`src/rtl/controller_fifo_packer.sv`:
```
// controller_fifo_packer
//   Word-in / packet-out FIFO. Single words of dbits are written one at a
//   time; a read removes rd_pkt words at once and presents them as one
//   registered packet on dout, oldest word in the least-significant slot.
//
// Ports
//   clk          single clock, all state updates on the rising edge
//   reset        synchronous active-high reset
//   wr, din      write request and write word
//   rd           packet read request
//   dout         registered read packet (dbits*rd_pkt), holds between reads
//   dout_valid   one-cycle pulse after an accepted read
//   count        words stored (abits+1 bits)
//   empty, full, almost_full, rd_ready   decoded from the registered count
//   overflow     sticky: a write was dropped
//   underflow    sticky: a read was rejected (fewer than rd_pkt words)

module controller_fifo_packer #(
    parameter int abits    = 3,
    parameter int dbits    = 2,
    parameter int rd_pkt   = 2,
    parameter int af_level = 6
) (
    input  logic                    clk,
    input  logic                    reset,
    input  logic                    wr,
    input  logic                    rd,
    input  logic [dbits-1:0]        din,
    output logic [dbits*rd_pkt-1:0] dout,
    output logic                    dout_valid,
    output logic [abits:0]          count,
    output logic                    empty,
    output logic                    full,
    output logic                    almost_full,
    output logic                    rd_ready,
    output logic                    overflow,
    output logic                    underflow
);

    localparam int DEPTH = 2**abits;

    localparam logic [abits:0]   DEPTH_C = (abits+1)'(DEPTH);
    localparam logic [abits:0]   PKT_C   = (abits+1)'(rd_pkt);
    localparam logic [abits:0]   AF_C    = (abits+1)'(af_level);
    localparam logic [abits:0]   ONE_C   = (abits+1)'(1);
    // rd_pkt == DEPTH truncates to 0, which is the correct modulo advance.
    localparam logic [abits-1:0] PKT_P   = abits'(rd_pkt);
    localparam logic [abits-1:0] ONE_P   = abits'(1);

    logic [dbits-1:0]        mem [DEPTH];
    logic [abits-1:0]        wr_ptr;
    logic [abits-1:0]        rd_ptr;
    logic                    rd_acc;
    logic                    wr_acc;
    logic [abits:0]          count_next;
    logic [dbits*rd_pkt-1:0] rd_pkt_data;

    assign empty       = (count == '0);
    assign full        = (count == DEPTH_C);
    assign almost_full = (count >= AF_C);
    assign rd_ready    = (count >= PKT_C);

    // A read frees space in the same cycle, so a write into a full FIFO is
    // still accepted when a packet read is accepted alongside it.
    assign rd_acc = rd && rd_ready;
    assign wr_acc = wr && (!full || rd_acc);

    always_comb begin
        count_next = count + (wr_acc ? ONE_C : '0) - (rd_acc ? PKT_C : '0);
    end

    // Gather the rd_pkt oldest words; the pointer sum wraps modulo DEPTH.
    always_comb begin
        rd_pkt_data = '0;
        for (int i = 0; i < rd_pkt; i++) begin
            rd_pkt_data[i*dbits +: dbits] = mem[rd_ptr + abits'(i)];
        end
    end

    always_ff @(posedge clk) begin
        if (reset) begin
            wr_ptr     <= '0;
            rd_ptr     <= '0;
            count      <= '0;
            dout       <= '0;
            dout_valid <= 1'b0;
            overflow   <= 1'b0;
            underflow  <= 1'b0;
        end else begin
            if (wr_acc) begin
                wr_ptr <= wr_ptr + ONE_P;
            end
            if (rd_acc) begin
                rd_ptr <= rd_ptr + PKT_P;
                dout   <= rd_pkt_data;
            end
            dout_valid <= rd_acc;
            count      <= count_next;
            if (wr && !wr_acc) begin
                overflow <= 1'b1;
            end
            if (rd && !rd_acc) begin
                underflow <= 1'b1;
            end
        end
    end

    // Storage is not reset; the write is gated by reset so that unknown
    // wr/din during reset cannot disturb it.
    always_ff @(posedge clk) begin
        if (!reset && wr_acc) begin
            mem[wr_ptr] <= din;
        end
    end

endmodule
```
`config.mk`:
```
export PLATFORM = ihp-sg13g2
export DESIGN_NAME = controller_fifo_packer
export DESIGN_NICKNAME = d
export VERILOG_FILES = /design/src/rtl/controller_fifo_packer.sv
export SDC_FILE = /design/constraint.sdc
export NUM_CORES = 1
export LEC_CHECK = 0
export BUFFER_PORTS_ARGS = -buffer_cell sg13g2_buf_2
export CAP_MARGIN = 15
export CORE_MARGIN = 20
export CORE_UTILIZATION = 51
export CTS_CLUSTER_SIZE = 7
export DETAILED_ROUTE_END_ITERATION = 7
export GPL_ROUTABILITY_DRIVEN = 0
export PLACE_DENSITY = 0.76
export REMOVE_ABC_BUFFERS = 1
export SYNTH_ARGS = -nofsm -noshare
export SYNTH_HDL_FRONTEND = slang
export SYNTH_SLANG_ARGS = --single-unit
```
`constraint.sdc`:
```
create_clock -name clk -period 1.1 [get_ports clk]
set_input_delay 0.11 -clock clk [delete_from_list [all_inputs] [get_ports clk]]
set_output_delay 0.11 -clock clk [all_outputs]
set_load 0.01 [all_outputs]
```
======== After elaboration in Yosys (flattened, before gate mapping) ========
Memories as Yosys holds them, arrays and structs flattened. A register that Yosys moved wholly into a read port is not among the register bits.
Index checks and enable logic that the tools add are counted.
W data, S select, Z words.
word-level totals
  register bits after elaboration ......... 13
  bits in writable memories ............... 16
  bits of input ports ..................... 6
  output and inout bits ................... 15
  word-level logic and storage cells ...... 30
  memories ................................ 1
operators by class
  add/subtract/negate cells ............... 5
  $lt $le $gt $ge ......................... 2
  equality and inequality tests ........... 1
  muxes and demuxes ....................... 4
  reduce and logical (&&, ||, !) cells .... 11
memories
  memory  words  width  read ports  clocked after memory_dff  wr ports  RTL line  source
  mem     8      2      2           2                         1         50        logic [dbits-1:0] mem [DEPTH];
operator list
  kind                   count
  $add A3 B1 Y3 const B  2
  $logic_and A1 B1 Y1    5
  $add A4 B1 Y4          1
  $eq A4 B4 Y1 const B   1
  $ge A4 B2 Y1 const B   1
  $ge A4 B3 Y1 const B   1
  $logic_not A1 Y1       4
  $logic_not A4 Y1       1
  $sub A4 B2 Y4          1
  $add A3 B2 Y3 const B  1
  $mux W1                3
  $mux W2                1
  $logic_or A1 B1 Y1     1

======== Depth between registers and ports, before layout ========
Gate-level depths: netlist of the first run.
  depth after elaboration ................. 7
  gate-level depth with buffers ........... 6
  mapped depth without buffers ............ 5

======== Worst setup path after synthesis of the first run ========
No wires, ideal clock.
  path type ............................... register -> register
  start point ............................. register count[1]
  end point ............................... memory mem[5][0]
  setup time .............................. 0.122 ns
  arrival ................................. 0.943 ns
  data required time ...................... 0.978 ns
  slack ................................... 0.035 ns
  cell stages (with the launch flop) ...... 5
  clock period less this slack ............ 1.065 ns
  cells stage by stage .................... dfrbpq_1 nand2b_2 nor4_2 or4_2 mux2_1
between the ends
  word-level cells in the longest chain between the ends .. 7
  elaborated cells between the ends (all ways) .. 9
ends and longest elaborated chain
  element                                                  RTL line  source
  start, declared                                          31        output logic [abits:0] count,
  start signal, assigned                                   98        count <= count_next;
  $ge A4 B2 Y1 or $eq A4 B4 Y1 (tied branches)             61, 59
  $logic_and A1 B1 Y1 or $logic_not A1 Y1 (tied branches)  65, 66
  $logic_or A1 B1 Y1 (*)                                   66        assign wr_acc = wr && (!full || rd_acc);
  $logic_and A1 B1 Y1 (*)                                  66
  $logic_and A1 B1 Y1 (*)                                  111       if (!reset && wr_acc) begin
  $mux W1 (*)                                              111
  $mux W1 (not written as such) (*)                        112       mem[wr_ptr] <= din;
  end, declared                                            50
Mark *: on every way between the ends. The rest lies on a longest branch, timed or not.

======== Worst setup path in the final report of the first run ========
  start point ............................. register count[1]
  end point ............................... memory mem[3][0]
Same word-level chain as after synthesis.

==> flow_summary.json, run 1 <==
{
  "worst_pin_slew_ns": 0.260,
  "max_freq_mhz": 971,
  "wl_per_cell_um": 22.3,
  "yosys_warnings": 1,
  "p_leak_nw": 137,
  "postCtsSetupBuffers": 0,
  "wl_um": 4540,
  "slew_headroom_pct": 89.6,
  "cap_viol_max_count": 0,
  "antenna_found_initial": 0,
  "syn_avg_cell_area_sq_um": 20.4,
  "dp_hpwl_um": 3570,
  "required_ns": 1.20,
  "firstDrtPassIters": 4,
  "cts_tree": "done",
  "fanout_violations": 0,
  "fin_setup_tns_ns": 0,
  "cts_buffer_depth": 2,
  "core_area_sq_um": 5340,
  "worstSetupPathType": "register to register",
  "yosys.area.top_type": "dfrbpq_1",
  "synthCells": 140,
  "finalCritPeriodShare_pct": 93.6,
  "finalNetCount": 212,
  "drc_errors": 0,
  "totalPowerFinal_mw": 2.48,
  "clkSinkCount": 32,
  "hp-start": "wr",
  "initial_utilization_pct": 53.4,
  "cts.clk_slew.worst_paths_ns": 0.04,
  "area_delta_synth_final_pct": 18.9,
  "fin_skew_ns": 0.00377,
  "grt_remaining_overflow": 0,
  "die_area_sq_um": 13200,
  "cts-buffers-inserted": 9,
  "drt_iter0_drc": 66,
  "n_antenna_cell": 0,
  "fp-row-count": 19,
  "reg2regPathDepth": 4,
  "rsz0062_at_grt": "false",
  "grt_pass1_wl_um": 7670,
  "peakVddDrop_mv": 4.02,
  "r2r_start": "count[1]$_SDFF_PP0_",
  "hold_path_depth": 3,
  "synth_top_area_share_pct": 55.0,
  "final_max_slew_viol_count": 0,
  "io_pins": 21,
  "worstPathArrival_ns": 1.13,
  "synth_flop_cell": "dfrbpq_1",
  "layout-drive-gt1-share_pct": 18.1,
  "cp-startpoint": "count[1]$_SDFF_PP0_",
  "die_h_um": 115,
  "yosys-top-cells-count": "dfrbpq_1, mux2_1, nand2_1",
  "finalSetupViolations": 0,
  "antenna_left": 0,
  "synth_seq_cells": 32,
  "finalHoldViolCount": 0,
  "cellPowerDensity_nw_per_um2": 732,
  "final.fill_count": 281,
  "status": "complete, no violations",
  "root_buffer": "buf_4",
  "synth_area_leaders": "dfrbpq_1, mux2_1, mux4_1",
  "portBuffers": 20,
  "die_w_um": 115,
  "final.min_clock_period_ns": 1.03,
  "crit_fanout": 6,
  "h-tree-depth": 3,
  "yosysMostFrequentCell": "dfrbpq_1",
  "start_kind": "register",
  "netlist_area_sq_um": 2850,
  "synth.yosys.seq_area_share_pct": 55.0,
  "hold_path_class": "primary input to register",
  "via_count": 1136,
  "grt_usage_pct": 5.49,
  "grt_max_degree": 9,
  "crit_path_end_kind": "register",
  "clk_latency_ns": 0.22,
  "yosysUniqueCellTypes": 27,
  "drt-vias-per-instance": 5.57,
  "n_tap_cell": 0,
  "grt_pass1_vias": 1227
}
==> flip-flops by register name (all words and copies together), names as in the netlist <==
| register | cells |
|---|---|
| wr_ptr | 3 |
| dout | 4 |
| rd_ptr | 2 |
| underflow | 1 |
| mem | 16 |
| count | 4 |
| dout_valid | 1 |
| overflow | 1 |
==> what timing repair did <==
item                       in CTS  in global routing
hold endpoints to repair        0                  0
resized for setup               0                  1
hold buffers                    0                  0
setup endpoints to repair       0                  6
==> stage by stage <==
stage          hold slack, ns  setup WS, ns  util, %  instances  cell area (sq um)
4_1_cts                 0.119        0.0521     63.4        204               3390
2_1_floorplan           0.163        0.0354        -        164               3000
6_report                0.125        0.0703     63.5        204               3390
3_5_place_dp            0.275        0.0547     61.0        195               3260
5_1_grt                 0.119       0.00797     63.5        204               3390
3_3_place_gp            0.275        0.0815     61.0        195               3260
==> cells by family after synthesis <==
| family | after synthesis | share of synthesized area [%] |
|---|---|---|
| AOI/OAI and AO/OA | 18 | 5.85 |
| xor gates and xnor gates | 3 | 1.53 |
| buffers and inverters | 13 | 3.94 |
| DFF | 32 | 55.0 |
| muxes | 20 | 15.6 |
| other | 1 | 0.254 |
| and+or+nand+nor | 53 | 17.8 |
==> path summary, 6_finish.rpt <==
check	end	slack [ns]
worst min register to register	overflow$_SDFFE_PP0P_	0.29
worst min-delay path	count[0]$_SDFF_PP0_	0.12
worst max-delay path	mem[3][0]$_DFFE_PP_	0.07
worst max register to register	mem[3][0]$_DFFE_PP_	0.07
==> final cells by class <==
class / count / area (sq um) / share of cell area [%]
inverter: 6 / 32.7 / 0.963
tie: 32 / 232 / 6.85
sequential: 32 / 1570 / 46.3
timing repair buffer: 31 / 261 / 7.70
multi-input combinational: 94 / 1160 / 34.4
clock buffer: 9 / 131 / 3.85
==> worst max-delay path, stage by stage, from the launching register on <==
cell and delay (ns):
dfrbpq_1 0.19, nand2b_2 0.14, nor4_2 0.21, or4_2 0.20, mux2_1 0.16
==> power by group <==
group          switching (mW)  total (mW)  internal [mW]
combinational          0.0753       0.183          0.107
clock                   0.261       0.559          0.298
sequential             0.0412        1.74           1.70
total                   0.377        2.48           2.10
==> layout by cell type, fill, tap and decap left out, drive strengths merged <==
cell type / count
buf: 40
tiehi: 32
dfrbpq: 32
mux2: 16
nand2: 14
a21oi: 11
nor2: 10
inv: 6
o21ai: 6
nand3b: 5
nor3: 4
mux4: 4
nand4: 4
nor4: 4
or4: 3
and2: 2
nor2b: 2
xnor2: 2
nand3: 2
nand2b: 2
a21o: 1
or2: 1
xor2: 1
==> per-layer routing <==
layer   global-route usage, %  part of all wire [%]  wire [um]  vias to the layer above
Metal2                   14.5                    56       2560                      488
Metal1                      -                     -          -                      622
Metal4                      0                   2.2         98                        0
Metal5                      0                     0          0                        -
Metal3                   8.23                    41       1880                       26
(Power assumes the default switching activity.)
==> run 2, diff against run 1 <==
- BUFFER_PORTS_ARGS: -buffer_cell sg13g2_buf_2 -> -buffer_cell sg13g2_buf_4
==> run 2 against run 1 <==
Effect of this change: routed wire length decreased by 2.8%; sequential share of layout area decreased by 1.5 points; combinational power increased by 7%; highest routed layer unchanged; count of clock-buffer cells in the layout unchanged; worst hold slack got worse by 0.021 ns; register-to-register slack about the same; cell count unchanged.
==> flow_summary.json, run 2 (synthesized netlist as in run 1, its figures left out) <==
{
  "status": "complete, no violations",
  "hold_path_class": "primary input to register",
  "n_antenna_cell": 0,
  "p_comb_share_pct": 7.8,
  "wl_per_cell_um": 21.7,
  "layout_common_cells": "tiehi, dfrbpq_1, buf_4",
  "grt_pass1_wl_um": 7410,
  "start_kind": "register",
  "die_area_sq_um": 13200,
  "root_buffer": "buf_4",
  "finalNetCount": 212,
  "r2r_start": "count[1]$_SDFF_PP0_",
  "antenna_found_initial": 0,
  "firstDrtPassIters": 4,
  "multiInputGateArea_sq_um": 1160,
  "rsz0062_at_grt": "true",
  "crit_fanout": 6,
  "slew_headroom_pct": 89.5,
  "finalCritPeriodShare_pct": 92.4,
  "crit_path_end_kind": "register",
  "finalSetupViolations": 0,
  "hold_slack_ns": 0.103,
  "clkPwrFrac_pct": 22.3,
  "cellPowerDensity_nw_per_um2": 711,
  "max_freq_mhz": 984,
  "cts.clk_slew.worst_paths_ns": 0.04,
  "initial_utilization_pct": 53.4,
  "fin_setup_tns_ns": 0,
  "die_w_um": 115,
  "reg2regPathDepth": 5,
  "cap_viol_max_count": 0,
  "final_max_slew_viol_count": 0,
  "drt_iter0_drc": 68,
  "fin_skew_ns": 0.00410,
  "core_area_sq_um": 5340,
  "wl_um": 4420,
  "largest_reg_flops": 16,
  "grt_remaining_overflow": 0,
  "grt_pass1_vias": 1206,
  "clk_latency_ns": 0.21,
  "worstSetupPathType": "register to register",
  "cts-resized-gates": 0,
  "worstPathArrival_ns": 1.11,
  "final.min_clock_period_ns": 1.02,
  "clkSinkCount": 32,
  "cts_hold_buffers": 0,
  "portBuffers": 20,
  "layout-drive-gt1-share_pct": 18.6,
  "cp-startpoint": "count[1]$_SDFF_PP0_",
  "top_regs": "mem (16), count (4), dout (4)",
  "reg2reg_to": "mem[0][1]$_DFFE_PP_",
  "r2r_slack_ns": 0.08,
  "finalHoldViolCount": 0,
  "grt_usage_pct": 5.32,
  "register_area_sq_um": 1570,
  "power.switching_mw": 0.376,
  "cts_buffer_depth": 2,
  "netSwitchingFraction_pct": 15.1,
  "p_seq_share_pct": 69.8,
  "fanout_violations": 0,
  "crit_path_end": "mem[0][1]$_DFFE_PP_",
  "dp.cells": 195,
  "die_h_um": 115,
  "required_ns": 1.19,
  "worst_pin_slew_ns": 0.263,
  "postCtsSetupBuffers": 0,
  "h-tree-depth": 3,
  "internal_power_mw": 2.11,
  "area_delta_synth_final_pct": 22.8,
  "fp-row-count": 19,
  "drc_errors": 0,
  "cts_tree": "done",
  "cts-buffers-inserted": 9,
  "io_pins": 21,
  "antenna_left": 0,
  "grt_max_degree": 9,
  "layout_commonest_cell": "tiehi",
  "drt-vias-per-instance": 5.38,
  "dp_hpwl_um": 3510,
  "final.fill_count": 272,
  "final_cells": 204,
  "peakVddDrop_mv": 4.54,
  "n_tap_cell": 0,
  "p_leak_nw": 132,
  "via_count": 1097,
  "regMostFlops": "mem"
}
-- run 2: cell count changes in the layout (fill, tap and decap cells not counted) --
cell | previous run | this run
buf_2 | 20 | 0
buf_4 | 9 | 29
inv_1 | 6 | 5
inv_2 | 0 | 1
-- run 2: critical path, stage by stage (launching register included) --
cell and delay (ns):
dfrbpq_1 0.19, nand2b_2 0.14, nor4_2 0.21, nor4_1 0.12, buf_1 0.10, mux2_1 0.13
-- run 2: power groups by stage --
stage | sequential [mW] | combinational [mW] | clock, mW
floorplan | 1.74 | 0.126 | 0
global route | 1.74 | 0.213 | 0.621
CTS | 1.74 | 0.193 | 0.575
detailed placement | 1.76 | 0.193 | 0
global placement | 1.75 | 0.190 | 0
finish | 1.74 | 0.195 | 0.556
-- run 2: how the worst min path moves through the flow --
stage | from | to | slack (ns) | depth (start not counted)
finish | wr | overflow$_SDFFE_PP0P_ | 0.10 | 3
global route | din[0] | mem[6][0]$_DFFE_PP_ | 0.10 | 2
CTS | wr | overflow$_SDFFE_PP0P_ | 0.1 | 3
detailed placement | underflow$_SDFFE_PP0P_ | underflow$_SDFFE_PP0P_ | 0.28 | 2
global placement | underflow$_SDFFE_PP0P_ | underflow$_SDFFE_PP0P_ | 0.28 | 2
floorplan | reset | count[0]$_SDFF_PP0_ | 0.16 | 1
-- run 2: through the flow --
stage               instance area [sq um]  total power [mW]  util (%)  setup WS, ns
floorplan                            3000              1.87         -        0.0354
detailed placement                   3370              1.95      63.0        0.0598
CTS                                  3500              2.51      65.5        0.0479
global placement                     3370              1.94      63.0        0.0824
finish                               3500              2.49      65.5        0.0832
global route                         3500              2.58      65.5     -0.000193
-- run 2: metal layers --
layer	track usage, %	wire (um)
Metal2	14.3	2560
Metal3	7.81	1830
Metal4	0	28
Metal5	0	0
-- run 2: cell type report --
| cell class | count | area share, % |
|---|---|---|
| clock buffer | 9 | 3.73 |
| tie | 32 | 6.63 |
| timing repair buffer | 31 | 10.6 |
| multi-input combinational | 94 | 33.3 |
| inverter | 6 | 0.984 |
| sequential | 32 | 44.8 |
==> run 3, diff against run 2 <==
- CELL_PAD_IN_SITES_DETAIL_PLACEMENT: default -> 1
- CELL_PAD_IN_SITES_GLOBAL_PLACEMENT: default -> 1
- CORE_UTILIZATION: 51 -> 42
- PLACE_DENSITY: 0.76 -> default
- PLACE_DENSITY_LB_ADDON: default -> 0.1
==> run 3 against run 2 <==
Effect of this change: maximum frequency decreased by 5.2%; cell count increased by 0.49%; highest routed layer unchanged; clock power increased by 3%; flip-flop and latch count unchanged; critical path depth unchanged; register-to-register slack got worse by 0.06 ns; routed wire length increased by 12%; combinational power increased by 3%; design area increased by 0.88%; largest cell class unchanged; sequential share of layout area decreased by 0.34 points; setup slack got worse by 0.056 ns.
==> flow_summary.json, run 3 (synthesized netlist as in run 1, its figures left out) <==
{
  "setup_ws_ns": 0.0277,
  "peakVddDrop_mv": 3.57,
  "clk_latency_ns": 0.22,
  "layout_commonest_cell": "tiehi",
  "dpl_worst_slack_ns": 0.0226,
  "cap_viol_max_count": 0,
  "clkSinkCount": 32,
  "crit_fanout": 6,
  "grt_pass1_vias": 1190,
  "fanout_violations": 0,
  "grt_usage_pct": 4.75,
  "finalSetupViolations": 0,
  "worst_pin_slew_ns": 0.260,
  "drt-vias-per-instance": 5.61,
  "cts_buffer_depth": 2,
  "wl_per_cell_um": 24.2,
  "layout_common_cells": "tiehi, dfrbpq_1, buf_4",
  "start_kind": "register",
  "p_leak_nw": 184,
  "fin_setup_tns_ns": 0,
  "worstPathArrival_ns": 1.18,
  "top_regs": "mem (16), count (4), dout (4)",
  "cellPowerDensity_nw_per_um2": 711,
  "die_area_sq_um": 15000,
  "wl_metal3_um": 2030,
  "finalCritPeriodShare_pct": 97.5,
  "rsz0062_at_grt": "true",
  "n_tap_cell": 0,
  "fin_skew_ns": 0.00754,
  "grt_remaining_overflow": 0,
  "final.min_clock_period_ns": 1.07,
  "drt_iter0_drc": 45,
  "die_h_um": 122,
  "largest_reg_flops": 16,
  "cts-buffers-inserted": 9,
  "regMostFlops": "mem",
  "core_area_sq_um": 6520,
  "worstSetupPathType": "register to register",
  "n_antenna_cell": 0,
  "h-tree-depth": 3,
  "cts.clk_slew.worst_paths_ns": 0.04,
  "finalHoldViolCount": 0,
  "final_max_slew_viol_count": 0,
  "crit_path_end_kind": "register",
  "drt-metal2-wl_um": 2930,
  "area_delta_synth_final_pct": 23.9,
  "place_area_sq_um": 3360,
  "drc_errors": 0,
  "slew_headroom_pct": 89.6,
  "wl_um": 4970,
  "fp-row-count": 21,
  "required_ns": 1.21,
  "cts_tree": "done",
  "root_buffer": "buf_4",
  "layout-drive-gt1-share_pct": 21.0,
  "max_freq_mhz": 933,
  "antenna_found_initial": 0,
  "postLayoutCellArea_sq_um": 3530,
  "cts_hold_buffers": 0,
  "via_count": 1151,
  "grt_pass1_wl_um": 7780,
  "dp_hpwl_um": 3890,
  "totalPowerFinal_mw": 2.51,
  "grt_max_degree": 9,
  "die_w_um": 122,
  "fin_util_pct": 54.2,
  "initial_utilization_pct": 43.8,
  "wl_metal4_um": 15,
  "finalNetCount": 213,
  "antenna_left": 0,
  "status": "complete, no violations",
  "hold_path_class": "primary input to register",
  "portBuffers": 20,
  "firstDrtPassIters": 4,
  "io_pins": 21
}
==> run 3: where the power goes <==
| part | switching [mW] | internal, mW |
|---|---|---|
| Combinational | 0.0811 | 0.118 |
| Sequential | 0.0413 | 1.70 |
| Clock | 0.273 | 0.298 |
| Total | 0.396 | 2.11 |
==> run 3: timing repair <==
item                                    in CTS  in global routing
hold endpoints to repair                     0                  0
pin swaps                                    0                  2
endpoints found under the setup margin       3                 14
resized for setup                            1                  5
setup buffers                                0                  2
==> run 3: final timing paths <==
check                                             from  slack [ns]  depth (start not counted)                     end
worst max-delay path               count[1]$_SDFF_PP0_        0.03                          5     mem[1][0]$_DFFE_PP_
worst min-delay path                                wr         0.1                          3  wr_ptr[0]$_SDFFE_PP0P_
worst max register to register     count[1]$_SDFF_PP0_        0.03                          5     mem[1][0]$_DFFE_PP_
worst min register to register  underflow$_SDFFE_PP0P_        0.29                          2  underflow$_SDFFE_PP0P_
==> run 3: area by class of cell <==
cell class | count | area [sq um]
Clock buffer | 9 | 131
Tie cell | 32 | 232
Timing Repair Buffer | 32 | 381
Inverter | 6 | 34.5
Fill cell | 435 | 2980
Multi-Input combinational cell | 94 | 1180
Sequential cell | 32 | 1570
==> run 3: per-stage QoR <==
| step | std cells | hold WS, ns |
|---|---|---|
| 5_1_grt | 205 | 0.0802 |
| 3_5_place_dp | 194 | 0.283 |
| 4_1_cts | 203 | 0.0855 |
| 6_report | 205 | 0.0972 |
| 2_1_floorplan | 164 | 0.163 |
| 3_3_place_gp | 194 | 0.278 |
==> run 3: critical path: stages (launching register included) <==
cell and delay (ns):
dfrbpq_2 0.21, nand2b_2 0.11, nor4_2 0.05, buf_2 0.11, nor4_1 0.25, mux2_2 0.23
==> run 3: metal layers <==
layer,global-route usage [%],vias to the layer above,share of wire [%]
Metal1,-,624,-
Metal2,12.6,520,59
Metal4,0,0,0.30
Metal3,7.11,7,41
Metal5,0,-,0
